`config.mk`:
```
export PLATFORM = asap7
export DESIGN_NAME = ov_sccb_arbiter
export DESIGN_NICKNAME = d
export VERILOG_FILES = /design/src/rtl/ov_sccb_arbiter.sv
export SDC_FILE = /design/constraint.sdc
export NUM_CORES = 1
export LEC_CHECK = 0
export BUFFER_PORTS_ARGS = -buffer_cell BUFx2_ASAP7_75t_R
export CAP_MARGIN = 10
export CORE_UTILIZATION = 54
export CORNER = BC
export DETAILED_ROUTE_END_ITERATION = 12
export PLACE_DENSITY = 0.89
export SETUP_SLACK_MARGIN = 2.0
export SYNTH_ARGS = -nofsm -noshare
export SYNTH_HDL_FRONTEND = slang
export SYNTH_SLANG_ARGS = --single-unit
```
`constraint.sdc`:
```
# times in ps, capacitances in fF
create_clock -name clk -period 270 [get_ports clk]
set_input_delay 0 -clock clk [delete_from_list [all_inputs] [get_ports clk]]
set_output_delay 0 -clock clk [all_outputs]
set_load 0.5 [all_outputs]
```
`src/rtl/ov_sccb_arbiter.sv`:
```
// Round-robin arbiter sharing one SCCB master between two requesters.
// Writes to DELAY_SUBADDR become timed pauses instead of bus transfers,
// and a watchdog aborts any transfer that never signals end.
module ov_sccb_arbiter #(
   parameter logic [7:0]  DELAY_SUBADDR  = 8'hF0,
   parameter logic [23:0] DELAY_CYCLES   = 24'd1_000_000,
   parameter logic [23:0] TIMEOUT_CYCLES = 24'd2_000_000
) (
   input  logic       clk,
   input  logic       reset,
   input  logic       req0,
   input  logic       rd0,
   input  logic [7:0] addr0,
   input  logic [7:0] subaddr0,
   input  logic [7:0] wdata0,
   input  logic       req1,
   input  logic       rd1,
   input  logic [7:0] addr1,
   input  logic [7:0] subaddr1,
   input  logic [7:0] wdata1,
   output logic       ack0,
   output logic       done0,
   output logic       err0,
   output logic [7:0] rdata0,
   output logic       ack1,
   output logic       done1,
   output logic       err1,
   output logic [7:0] rdata1,
   output logic       owner,
   output logic [7:0] m_addr,
   output logic [7:0] m_subaddr,
   output logic [7:0] m_wdata,
   output logic       m_start,
   input  logic       m_busy,
   input  logic       m_end,
   input  logic [7:0] m_rdata
);

   typedef enum logic [2:0] {
      S_IDLE  = 3'd0,
      S_ISSUE = 3'd1,
      S_WAIT  = 3'd2,
      S_DELAY = 3'd3,
      S_DONE  = 3'd4
   } state_e;

   state_e      state_q, state_d;
   logic        owner_q;
   logic [23:0] cnt_q;
   logic        ack0_q, ack1_q;
   logic        err_q;
   logic        rd_q;
   logic [7:0]  rdata0_q, rdata1_q;
   logic [7:0]  addr_q, sub_q, wdata_q;

   logic        win0, win1;
   logic        sel_rd, sel_delay;
   logic [7:0]  sel_addr, sel_sub, sel_wdata;
   logic        timeout;
   logic        abort;

   // Arbitration and request field selection (only meaningful in S_IDLE).
   always_comb begin
      win0      = (state_q == S_IDLE) & req0 & (~req1 | owner_q);
      win1      = (state_q == S_IDLE) & req1 & (~req0 | ~owner_q);
      sel_rd    = win1 ? rd1      : rd0;
      sel_addr  = win1 ? addr1    : addr0;
      sel_sub   = win1 ? subaddr1 : subaddr0;
      sel_wdata = win1 ? wdata1   : wdata0;
      sel_delay = ~sel_rd & (sel_sub == DELAY_SUBADDR);
      timeout   = (cnt_q == TIMEOUT_CYCLES);
      // m_end wins over a watchdog expiry in the same cycle
      abort     = ((state_q == S_ISSUE) & timeout) |
                  ((state_q == S_WAIT) & ~m_end & timeout);
   end

   // State register.
   always_ff @(posedge clk or negedge reset) begin
      if (!reset) begin
         state_q <= S_IDLE;
      end else begin
         state_q <= state_d;
      end
   end

   // Next-state logic; unused encodings fall back to S_IDLE.
   always_comb begin
      state_d = state_q;
      case (state_q)
         S_IDLE: begin
            if (win0 | win1) begin
               state_d = sel_delay ? S_DELAY : S_ISSUE;
            end
         end
         S_ISSUE: begin
            if (timeout) begin
               state_d = S_DONE;
            end else if (m_busy) begin
               state_d = S_WAIT;
            end
         end
         S_WAIT: begin
            if (m_end || timeout) begin
               state_d = S_DONE;
            end
         end
         S_DELAY: begin
            if (cnt_q == DELAY_CYCLES) begin
               state_d = S_DONE;
            end
         end
         S_DONE:  state_d = S_IDLE;
         default: state_d = S_IDLE;
      endcase
   end

   // Grant bookkeeping, latched fields, watchdog/delay counter and read data.
   always_ff @(posedge clk or negedge reset) begin
      if (!reset) begin
         owner_q  <= 1'b1;
         cnt_q    <= 24'd0;
         ack0_q   <= 1'b0;
         ack1_q   <= 1'b0;
         err_q    <= 1'b0;
         rd_q     <= 1'b0;
         rdata0_q <= 8'h00;
         rdata1_q <= 8'h00;
         addr_q   <= 8'h00;
         sub_q    <= 8'h00;
         wdata_q  <= 8'h00;
      end else begin
         ack0_q <= win0;
         ack1_q <= win1;
         err_q  <= abort;
         // Counter is zero on entry to S_ISSUE/S_DELAY and stops being used
         // at its limit, so it never wraps within a transaction.
         if ((state_q == S_IDLE) || (state_q == S_DONE)) begin
            cnt_q <= 24'd0;
         end else begin
            cnt_q <= cnt_q + 24'd1;
         end
         if (win0 | win1) begin
            owner_q <= win1;
            rd_q    <= sel_rd;
            addr_q  <= sel_rd ? (sel_addr | 8'h01) : (sel_addr & 8'hFE);
            sub_q   <= sel_sub;
            wdata_q <= sel_wdata;
         end
         if ((state_q == S_WAIT) && m_end && rd_q) begin
            if (owner_q) begin
               rdata1_q <= m_rdata;
            end else begin
               rdata0_q <= m_rdata;
            end
         end
      end
   end

   // Outputs decoded from state and registers.
   always_comb begin
      m_start   = (state_q == S_ISSUE);
      done0     = (state_q == S_DONE) & ~owner_q;
      done1     = (state_q == S_DONE) & owner_q;
      err0      = done0 & err_q;
      err1      = done1 & err_q;
      ack0      = ack0_q;
      ack1      = ack1_q;
      rdata0    = rdata0_q;
      rdata1    = rdata1_q;
      owner     = owner_q;
      m_addr    = addr_q;
      m_subaddr = sub_q;
      m_wdata   = wdata_q;
   end

endmodule
```
==> results.py, run 1 <==
metrics = {
    "synthesis": {
        "post_synth.cell_area_avg_um2": 0.137,
        "synth_area_um2": 55.1,
        "yosysSeqAreaShare_pct": 48.8,
        "ys_seq_elements": 71,
        "netlist_instances": 401,
        "ys.warnings.count": 1,
        "synth_cell_types": 31,
    },
    "global_route": {
        "grt_pass1_wl_um": 2430,
        "grtUsageTotal_pct": 13.0,
        "grt_max_degree": 40,
        "globalRouteOverflowTotal": 0,
        "grt_pass1_vias": 5054,
    },
    "cts": {
        "clkLatencyLatePin_ps": 51,
        "ctsResizeCount": 0,
        "cts_buffers": 9,
        "clkTransAtPathRegs_ps": 33,
        "cts_sinks": 71,
        "cts_buffer_depth": 2,
        "cts_tree": "done",
        "postCtsSetupBuffers": 0,
        "cts_root_buf": "BUFx2",
        "cts-htree-levels": 3,
    },
    "final_layout": {
        "diodes": 0,
        "layout-drive-gt1-share_pct": 47.9,
        "num-fill-cells": 329,
        "final_nets": 804,
        "post-route-util_pct": 80.8,
        "area_delta_synth_final_pct": 47.2,
    },
    "sta": {
        "fmax_mhz": 3790,
        "post-route-min-period_ps": 264,
        "setup_viol": 0,
        "finalCritPeriodShare_pct": 97.7,
        "finalClockSkew_ps": 7.16,
        "fin_setup_tns_ps": 0,
        "grt_setup_unrepaired": "false",
        "hold_viol_final": 0,
        "worstMarginPinSlew_ps": 138,
        "final_max_slew_viol_count": 0,
        "whs_ps": 0.183,
        "relSlewSlack_pct": 57.0,
    },
    "routing": {
        "firstDrtPassIters": 4,
        "vias_per_cell": 6.76,
        "avgRoutedWirePerCell_um": 2.17,
        "drtIter0Drc": 115,
        "vias": 5536,
        "drcViolationCount": 0,
        "drt-total-wl_um": 1780,
        "ant_nets": 0,
    },
    "status": {
        "status": "finished, final reports clean",
    },
    "floorplan": {
        "rows": 37,
        "core-area_um2": 100,
        "die_width_um": 12.1,
        "start_util_pct": 54.9,
        "ioPinCount": 112,
        "die_area_um2": 146,
        "die_h_um": 12.1,
    },
    "power_and_ir_drop": {
        "seqPwrFrac_pct": 33.0,
        "switching_share_pct": 38.6,
        "ir_drop_mv": 13.9,
        "p_int_mw": 1.24,
        "combPwrFrac_pct": 52.7,
        "p_sw_uw": 780,
        "clock_power_share_pct": 14.3,
        "powerDensity_nw_per_um2": 24900,
        "p_leak_nw": 41.4,
    },
    "worst_setup_path": {
        "cp-end-kind": "register",
        "cp-start-kind": "register",
        "path_buf_inv": 3,
        "path_delay_family": "compound AO/OA/AOI/OAI gates",
        "crit_fanout": 20,
        "slowest_delay_ps": 51,
        "crit_arrival_ps": 298,
        "cp.required_ps": 305,
        "critical-path-slowest-cell": "OA211x2",
        "r2r_slack_ps": 6,
        "worstPathCellList": "AND3x1, OA211x2, BUFx6f, NAND2x1, OA211x2, BUFx2, AOI21x1, BUFx2",
        "crit_type": "reg -> reg",
    },
    "job": {
        "maxCapViolCount": 0,
    },
    "worst_hold_path": {
        "hp-class": "in -> reg",
    },
    "placement": {
        "dp_hpwl_um": 865,
        "portBuffers": 109,
        "gp_congestion": 0.549,
    },
}
[worst min-delay path: cells and delay by family]
family | cells | cell delay [ps]
buf+inv | 3 | 36
simple gates | 1 | 7
compound gates | 2 | 21
[cells by family after synthesis]
| group | Yosys count | share of synthesized area, % |
|---|---|---|
| AO/OA/AOI/OAI | 87 | 17.9 |
| buffers and inverters | 105 | 9.47 |
| other | 1 | 0.0794 |
| XOR/XNOR | 5 | 1.46 |
| AND/OR/NAND/NOR | 132 | 22.2 |
| flip-flops | 71 | 48.8 |
[cell type report]
class	instances	area (um^2)	share of cell area (%)
clock buffer	13	1.47	1.82
clock inverter	3	0.262	0.324
inverter	86	3.76	4.64
multi-input combinational	225	23.0	28.4
sequential	71	26.9	33.2
tap	74	2.16	2.66
tie	71	3.11	3.83
timing repair buffer	276	20.4	25.2
[per-stage QoR]
step | area (um^2) | power (mW) | setup WS [ps] | cells
final | 81.1 | 2.02 | 6.12 | 819
after global routing | 81.1 | 2.07 | 3.48 | 819
after CTS | 79.5 | 1.91 | 10.7 | 798
after detailed placement | 68.0 | 1.45 | 16.9 | 647
after global placement | 68.0 | 1.43 | 20.9 | 647
after floorplan | 58.2 | 1.22 | 7.81 | 471
[final timing paths]
path / start / endpoint / cells past startpoint
setup / recovery: state_q[0]$_DFFE_PN0P_ / m_wdata[6]$_DFFE_PN0P_ / 8
hold / removal: wdata1[1] / m_wdata[1]$_DFFE_PN0P_ / 6
setup reg to reg: state_q[0]$_DFFE_PN0P_ / m_wdata[6]$_DFFE_PN0P_ / 8
hold reg to reg: m_subaddr[6]$_DFFE_PN0P_ / m_subaddr[6]$_DFFE_PN0P_ / 1
max in group asynchronous: reset / cnt_q[22]$_DFF_PN0_ / 6
min in group asynchronous: reset / owner$_DFFE_PN1P_ / 6
[sequential cells by signal, summed over array words and instances (netlist names), 3 cells and up]
| signal | count |
|---|---|
| m_addr | 8 |
| cnt_q | 24 |
| rdata0 | 8 |
| state_q | 3 |
| rdata1 | 8 |
| m_subaddr | 8 |
| m_wdata | 8 |
[power by group through the flow]
stage / Clock, mW / Sequential, mW / Combinational, mW
floorplan: 0 / 0.656 / 0.561
global placement: 0 / 0.659 / 0.776
detailed placement: 0 / 0.663 / 0.789
CTS: 0.284 / 0.651 / 0.978
global route: 0.298 / 0.670 / 1.10
finish: 0.290 / 0.666 / 1.06
[layout by cell type, fill, tap and decap left out, drive strengths merged, types with 9 or more instances in the layout]
master / n
OR2: 11
NOR2: 16
AOI21: 25
OR3: 14
NAND2: 35
AND3: 27
INV: 89
TIEHI: 71
DFFASRHQN: 71
AO21: 18
OA211: 27
BUF: 289
OAI21: 10
OR4: 9
[cell usage after synthesis]
master,n,area share (%)
AO31x2,1,0.42
OR3x4,5,1.2
XOR2x2,5,1.5
AND4x2,1,0.21
AND3x2,1,0.19
OR2x2,9,1.4
OA211x2,26,5.5
BUFx6f,1,0.26
TIEHIx1,1,0.079
OR4x2,1,0.21
AO21x1,18,2.9
INVx1,86,6.8
OAI22x1,1,0.26
OR4x1,8,1.5
AND3x1,26,4.1
AO22x1,1,0.24
NOR2x1,16,2.5
AOI21x1,25,5.3
OA21x2,3,0.56
DFFASRHQNx1,71,49
AND4x1,7,1.3
OR3x2,1,0.19
OAI21x1,10,2.1
BUFx2,18,2.4
OR5x1,4,0.85
NAND2x1,35,5.6
OR2x4,2,0.42
OA31x2,1,0.40
OR3x1,8,1.3
AND2x2,8,1.3
AOI22x1,1,0.26
[layer usage]
metal	vias to the layer above	wire length, um	track usage, %
M7	-	0	0
M5	0	135	6.20
M6	0	0	0
M4	138	221	3.19
M1	1915	-	-
M3	645	984	30.9
M2	2838	437	22.9
[what timing repair did]
item / in CTS / in global routing
hold endpoints to repair: 85 / 7
hold buffers: 135 / 20
endpoints found under the setup margin: 0 / 10
Power figures use the tool's default switching activity.
==> inputs of run 2 (changes only) <==
--- a/config.mk
+++ b/config.mk
@@ -5,9 +5,10 @@
 export SDC_FILE = /design/constraint.sdc
 export NUM_CORES = 1
 export LEC_CHECK = 0
+export ABC_AREA = 1
 export BUFFER_PORTS_ARGS = -buffer_cell BUFx2_ASAP7_75t_R
 export CAP_MARGIN = 10
-export CORE_UTILIZATION = 54
+export CORE_UTILIZATION = 55
 export CORNER = BC
 export DETAILED_ROUTE_END_ITERATION = 12
 export PLACE_DENSITY = 0.89
==> run 2 against run 1 <==
Flip-flop and latch count did not move. Wire length rose by 14%. Hold slack improved by 0.80 ps. Largest power group unchanged. Total power fell by 2.0%.
==> results.py, run 2 <==
metrics = {
    "status": {
        "status": "finished, final reports clean",
    },
    "final_layout": {
        "area_delta_synth_final_pct": 43.6,
        "layout.cells.most_common": "BUFx2",
        "regArea_um2": 26.9,
        "largest_reg_flops": 24,
        "top_register": "cnt_q",
        "layout-drive-gt1-share_pct": 45.0,
        "diodes": 0,
        "num-fill-cells": 348,
        "multi_input_area_um2": 26.7,
        "layout_common_cells": "BUFx2, INVx1, DFFASRHQNx1, TIEHIx1",
        "final_nets": 854,
    },
    "synthesis": {
        "synth_compound_area_share_pct": 17.8,
        "synth_top_area_cell": "DFFASRHQNx1",
        "netlist_instances": 446,
        "synthFlopType": "DFFASRHQNx1",
        "yosysSeqAreaShare_pct": 45.5,
        "ys_seq_elements": 71,
        "synth_fa_ha_area_share_pct": 0,
        "synth_comb_area_leader": "simple AND/OR/NAND/NOR gates",
        "synth_common_cells": "INVx1, DFFASRHQNx1, AO21x1, NOR2x1, NAND2x1",
        "synth_area_leaders": "DFFASRHQNx1, AO21x1, NOR2x1",
        "post_synth.cell_area_avg_um2": 0.133,
        "synth_xor_area_share_pct": 0.271,
        "ys.warnings.count": 1,
        "synth_cell_types": 31,
        "synth_area_um2": 59.1,
        "synth_top_area_share_pct": 45.5,
        "synthSimpleGateAreaFrac_pct": 27.0,
        "ys_async_sr_fraction_pct": 100,
        "yosys.cell_count.top_type": "INVx1",
    },
    "sta": {
        "finalCritPeriodShare_pct": 98.9,
        "grt_setup_unrepaired": "false",
        "whs_ps": 0.978,
        "relSlewSlack_pct": 63.3,
        "final_max_slew_viol_count": 0,
        "post-route-min-period_ps": 267,
        "worstMarginPinSlew_ps": 117,
        "finalClockSkew_ps": 7.64,
        "setup_viol": 0,
        "fmax_mhz": 3740,
        "hold_viol_final": 0,
        "fin_setup_tns_ps": 0,
    },
    "cts": {
        "cts_root_buf": "BUFx2",
        "cts-htree-levels": 3,
        "clkLatencyLatePin_ps": 51,
        "cts_buffers": 9,
        "cts_tree": "done",
        "cts_buffer_depth": 2,
        "postCtsSetupBuffers": 0,
        "cts_sinks": 71,
        "clkTransAtPathRegs_ps": 31,
    },
    "worst_setup_path": {
        "r2r-start": "owner$_DFFE_PN1P_",
        "reg2reg_to": "state_q[1]$_DFFE_PN0P_",
        "cp-end-kind": "register",
        "crit_arrival_ps": 315,
        "cp-start-kind": "register",
        "cp.required_ps": 318,
        "crit_fanout": 21,
        "reg2reg_depth": 12,
        "crit_type": "reg -> reg",
        "r2r_slack_ps": 3,
    },
    "floorplan": {
        "rows": 38,
        "start_util_pct": 55.9,
        "die_area_um2": 153,
        "core-area_um2": 106,
        "die_h_um": 12.4,
        "die_width_um": 12.4,
        "ioPinCount": 112,
    },
    "routing": {
        "m4WireLength_um": 286,
        "firstDrtPassIters": 4,
        "drtIter0Drc": 114,
        "drcViolationCount": 0,
        "drt-total-wl_um": 2020,
        "avgRoutedWirePerCell_um": 2.32,
        "wl_m2_um": 503,
        "ant_nets": 0,
        "vias": 5980,
        "vias_per_cell": 6.87,
        "wl_m3_um": 1080,
    },
    "worst_hold_path": {
        "hp-class": "in -> reg",
        "hp-start": "subaddr1[6]",
        "whs_endpoint": "m_subaddr[6]$_DFFE_PN0P_",
        "holdPathStages": 6,
    },
    "global_route": {
        "globalRouteOverflowTotal": 0,
        "grtUsageTotal_pct": 14.5,
        "grt_pass1_vias": 5384,
        "grt_pass1_wl_um": 2780,
        "grt_max_degree": 34,
    },
    "power_and_ir_drop": {
        "p_leak_nw": 40.8,
        "powerDensity_nw_per_um2": 23300,
        "ir_drop_mv": 11.7,
    },
    "job": {
        "maxCapViolCount": 0,
    },
    "placement": {
        "dp_hpwl_um": 918,
        "portBuffers": 109,
        "gp_congestion": 0.568,
    },
}
==> run 2: cell types whose count changed in the layout (fill, tap and decap cells not counted), sizes merged, moves of 12 or more <==
cell | before | now
OR3 | 14 | 2
NOR2 | 16 | 54
AND2 | 8 | 20
AOI21 | 25 | 5
AO21 | 18 | 51
AO22 | 1 | 14
OA211 | 27 | 0
==> run 2: worst max-delay path, stage by stage, from the launching register on <==
cell,delay (ps)
DFFASRHQNx1,63
OAI21x1,30
BUFx2,23
NOR2x2,19
BUFx6f,25
NAND2x1,16
OAI21x1,9
BUFx2,16
NAND2x1,11
NOR2x1,11
AOI21x1,10
OAI21x1,8
BUFx2,14
==> run 2: timing repair <==
item,CTS,global route
endpoints found under the setup margin,2,0
hold buffers,143,18
hold endpoints to repair,81,13
resized for setup,1,0
==> run 2: routing by layer <==
metal	up-vias	global-route usage (%)	share of wire, %
M1	2013	-	-
M2	3046	28.7	25
M3	763	32.2	53
M4	156	3.47	14
M5	2	6.45	7.6
M6	0	0	0
M7	-	0	0
==> run 2: kinds of logic after synthesis <==
kind of cell,Yosys count
DFF,71
and+or+nand+nor,164
buffers and inverters,107
AOI/OAI and AO/OA,102
xor gates and xnor gates,1
other,1
==> run 2: power breakdown <==
part	switching, mW	internal [mW]
Combinational	0.562	0.553
Sequential	0.0754	0.520
Clock	0.167	0.101
Total	0.804	1.17
==> run 2: per-stage QoR <==
step                power, mW  worst slack [ps]  cell area, um^2  instances  util, %
finish                   1.98              2.97             84.9        871     80.2
global route             2.02             0.697             84.9        871     80.2
CTS                      1.87              19.0             83.6        853     79.0
detailed placement       1.44              46.1             71.6        694     67.7
global placement         1.42              50.8             71.6        694     67.7
floorplan                1.24              66.0             62.2        516        -
==> run 2: final cells by class <==
type	count	area share, %
flip-flops and latches	71	31.7
clock inverters	5	0.550
repair buffers	276	23.9
clock buffers	11	1.25
inverters	94	4.96
well taps	76	2.61
multi-input cells	267	31.4
tie cells	71	3.66
==> run 2: worst max-delay path by stage <==
stage,startpoint,to,slack (ps),cells past startpoint
after global routing,owner$_DFFE_PN1P_,state_q[1]$_DFFE_PN0P_,0.7,12
after floorplan,state_q[0]$_DFFE_PN0P_,m_addr[0]$_DFFE_PN0P_,66,7
after detailed placement,state_q[1]$_DFFE_PN0P_,state_q[1]$_DFFE_PN0P_,46,9
after global placement,state_q[1]$_DFFE_PN0P_,state_q[1]$_DFFE_PN0P_,51,9
final,owner$_DFFE_PN1P_,state_q[1]$_DFFE_PN0P_,3,12
after CTS,owner$_DFFE_PN1P_,state_q[1]$_DFFE_PN0P_,19,12
==> inputs of run 3 (changes only) <==
--- a/config.mk
+++ b/config.mk
@@ -8,10 +8,11 @@
 export ABC_AREA = 1
 export BUFFER_PORTS_ARGS = -buffer_cell BUFx2_ASAP7_75t_R
 export CAP_MARGIN = 10
-export CORE_UTILIZATION = 55
+export CORE_UTILIZATION = 59
 export CORNER = BC
 export DETAILED_ROUTE_END_ITERATION = 12
-export PLACE_DENSITY = 0.89
+export MAX_ROUTING_LAYER = M5
+export PLACE_DENSITY = 0.94
 export SETUP_SLACK_MARGIN = 2.0
 export SYNTH_ARGS = -nofsm -noshare
 export SYNTH_HDL_FRONTEND = slang
==> constraint.sdc (replaced) <==
# times in ps, capacitances in fF
create_clock -name clk -period 310 [get_ports clk]
set_input_delay 0 -clock clk [delete_from_list [all_inputs] [get_ports clk]]
set_output_delay 0 -clock clk [all_outputs]
set_load 0.5 [all_outputs]
==> run 3 against run 2 <==
Non-clock buffer count is 16 lower. Clock skew is 2.4 ps lower. Flip-flop and latch count stayed put. Critical path depth is 7 lower. Sequential share of layout area is 0.59 points higher. Die area is 5.7% lower. Clock power is 21% lower. Utilization is 6.1 points higher. Critical path type is now reg -> out.
==> results.py, run 3 (synthesis gave the netlist of run 2 again) <==
metrics = {
    "power_and_ir_drop": {
        "fin_total_pwr_mw": 1.67,
        "ir_drop_mv": 8.44,
        "powerDensity_nw_per_um2": 20100,
        "p_leak_nw": 39.7,
    },
    "cts": {
        "cts_sinks": 71,
        "ctsResizeCount": 0,
        "cts_tree": "done",
        "postCtsSetupBuffers": 0,
        "clkLatencyLatePin_ps": 48,
        "cts_hold_buf": 139,
        "cts-htree-levels": 3,
        "cts_buffers": 9,
        "clkTransAtPathRegs_ps": 31,
        "cts_root_buf": "BUFx2",
        "cts_buffer_depth": 2,
    },
    "global_route": {
        "grt_pass1_vias": 5424,
        "globalRouteOverflowTotal": 0,
        "grt_max_degree": 40,
        "grt_pass1_wl_um": 2810,
        "grtUsageTotal_pct": 20.2,
    },
    "placement": {
        "gp_congestion": 0.596,
        "dp_hpwl_um": 932,
        "portBuffers": 109,
    },
    "floorplan": {
        "start_util_pct": 61.2,
        "die_h_um": 12.0,
        "die_width_um": 12.0,
        "die_area_um2": 144,
        "ioPinCount": 112,
        "core-area_um2": 96.6,
        "rows": 36,
    },
    "final_layout": {
        "layout_common_cells": "BUFx2, INVx1, DFFASRHQNx1, TIEHIx1",
        "area_delta_synth_final_pct": 41.0,
        "top_register": "cnt_q",
        "diodes": 0,
        "final_nets": 838,
        "num-fill-cells": 317,
        "multi_input_area_um2": 26.7,
        "layout-drive-gt1-share_pct": 43.8,
        "layout.cells.most_common": "BUFx2",
        "post-route-util_pct": 86.3,
        "regArea_um2": 26.9,
        "largest_reg_flops": 24,
    },
    "worst_setup_path": {
        "crit_fanout": 15,
        "critical-path-slowest-cell": "DFFASRHQNx1",
        "cp.required_ps": 310,
        "r2r-start": "state_q[1]$_DFFE_PN0P_",
        "worstPathCellList": "NAND2x2, INVx1, AND3x1, AND2x2, BUFx2",
        "reg2reg_to": "m_addr[0]$_DFFE_PN0P_",
        "reg2reg_depth": 8,
        "cp-end-kind": "output pin",
        "cp-start-kind": "register",
        "r2r_slack_ps": 35,
        "crit_type": "reg -> out",
        "crit_arrival_ps": 282,
        "slowest_delay_ps": 72,
    },
    "routing": {
        "firstDrtPassIters": 4,
        "drt-total-wl_um": 1860,
        "drcViolationCount": 0,
        "vias_per_cell": 6.60,
        "drtIter0Drc": 133,
        "avgRoutedWirePerCell_um": 2.18,
        "vias": 5618,
        "ant_nets": 0,
    },
    "job": {
        "maxCapViolCount": 0,
    },
    "worst_hold_path": {
        "holdPathStages": 6,
        "hp-start": "subaddr1[5]",
        "whs_endpoint": "m_subaddr[5]$_DFFE_PN0P_",
        "hp-class": "in -> reg",
    },
    "sta": {
        "hold_viol_final": 0,
        "finalCritPeriodShare_pct": 90.8,
        "fmax_mhz": 3550,
        "post-route-min-period_ps": 282,
        "finalClockSkew_ps": 5.28,
        "setup_viol": 0,
        "relSlewSlack_pct": 56.2,
        "fin_setup_tns_ps": 0,
        "final_max_slew_viol_count": 0,
        "worstMarginPinSlew_ps": 140,
        "grt_setup_unrepaired": "false",
    },
    "status": {
        "status": "finished, final reports clean",
    },
}
==> run 3: cell types whose count changed in the layout (fill, tap and decap cells not counted), sizes merged <==
cell,before,now
BUF,287,270
INV,99,100
==> run 3: routing by layer <==
metal | up-vias | GRT usage (%) | wire length (um)
M1 | 1981 | - | -
M2 | 2920 | 27.5 | 481
M3 | 558 | 35.2 | 1010
M4 | 159 | 2.88 | 182
M5 | 0 | 9.85 | 178
M6 | 0 | - | 0
M7 | - | - | 0
==> run 3: how the worst max path moves through the flow <==
| stage | slack, ps | depth (start not counted) | endpoint | startpoint |
|---|---|---|---|---|
| floorplan | 106 | 7 | m_addr[0]$_DFFE_PN0P_ | state_q[0]$_DFFE_PN0P_ |
| global placement | 74 | 8 | state_q[1]$_DFFE_PN0P_ | state_q[1]$_DFFE_PN0P_ |
| detailed placement | 69 | 8 | state_q[1]$_DFFE_PN0P_ | state_q[1]$_DFFE_PN0P_ |
| CTS | 43 | 5 | err1 | state_q[1]$_DFFE_PN0P_ |
| global route | 24 | 5 | err1 | state_q[1]$_DFFE_PN0P_ |
| finish | 28 | 5 | err0 | state_q[1]$_DFFE_PN0P_ |
==> run 3: cell type report <==
type                       count  share of cell area [%]
sequential                    71                    32.3
tap                           72                    2.52
multi-input combinational    267                    32.0
inverter                      94                    5.04
clock inverter                 6                   0.630
clock buffer                  10                   0.997
tie                           71                    3.73
timing repair buffer         260                    22.8
==> run 3: critical path, delay by kind of cell (launching register included) <==
| kind | cells | cell delay (ps) |
|---|---|---|
| buffers and inverters | 2 | 67 |
| AND/OR/NAND/NOR | 3 | 90 |
| flip-flops | 1 | 72 |
==> run 3: stage by stage <==
step	cells	cell area (um^2)	hold slack, ps	setup WS (ps)
6_report	851	83.3	0.903	28.4
5_1_grt	851	83.3	-0.0638	23.7
4_1_cts	843	82.8	0.0521	43.4
3_5_place_dp	688	71.3	27.1	68.9
3_3_place_gp	688	71.3	26.2	74.1
2_1_floorplan	516	62.2	-25.8	106
==> run 3: where the power goes <==
| group | total (mW) | internal, mW | switching (mW) |
|---|---|---|---|
| Clock | 0.212 | 0.0673 | 0.145 |
| Combinational | 0.941 | 0.470 | 0.471 |
| Sequential | 0.521 | 0.453 | 0.0686 |
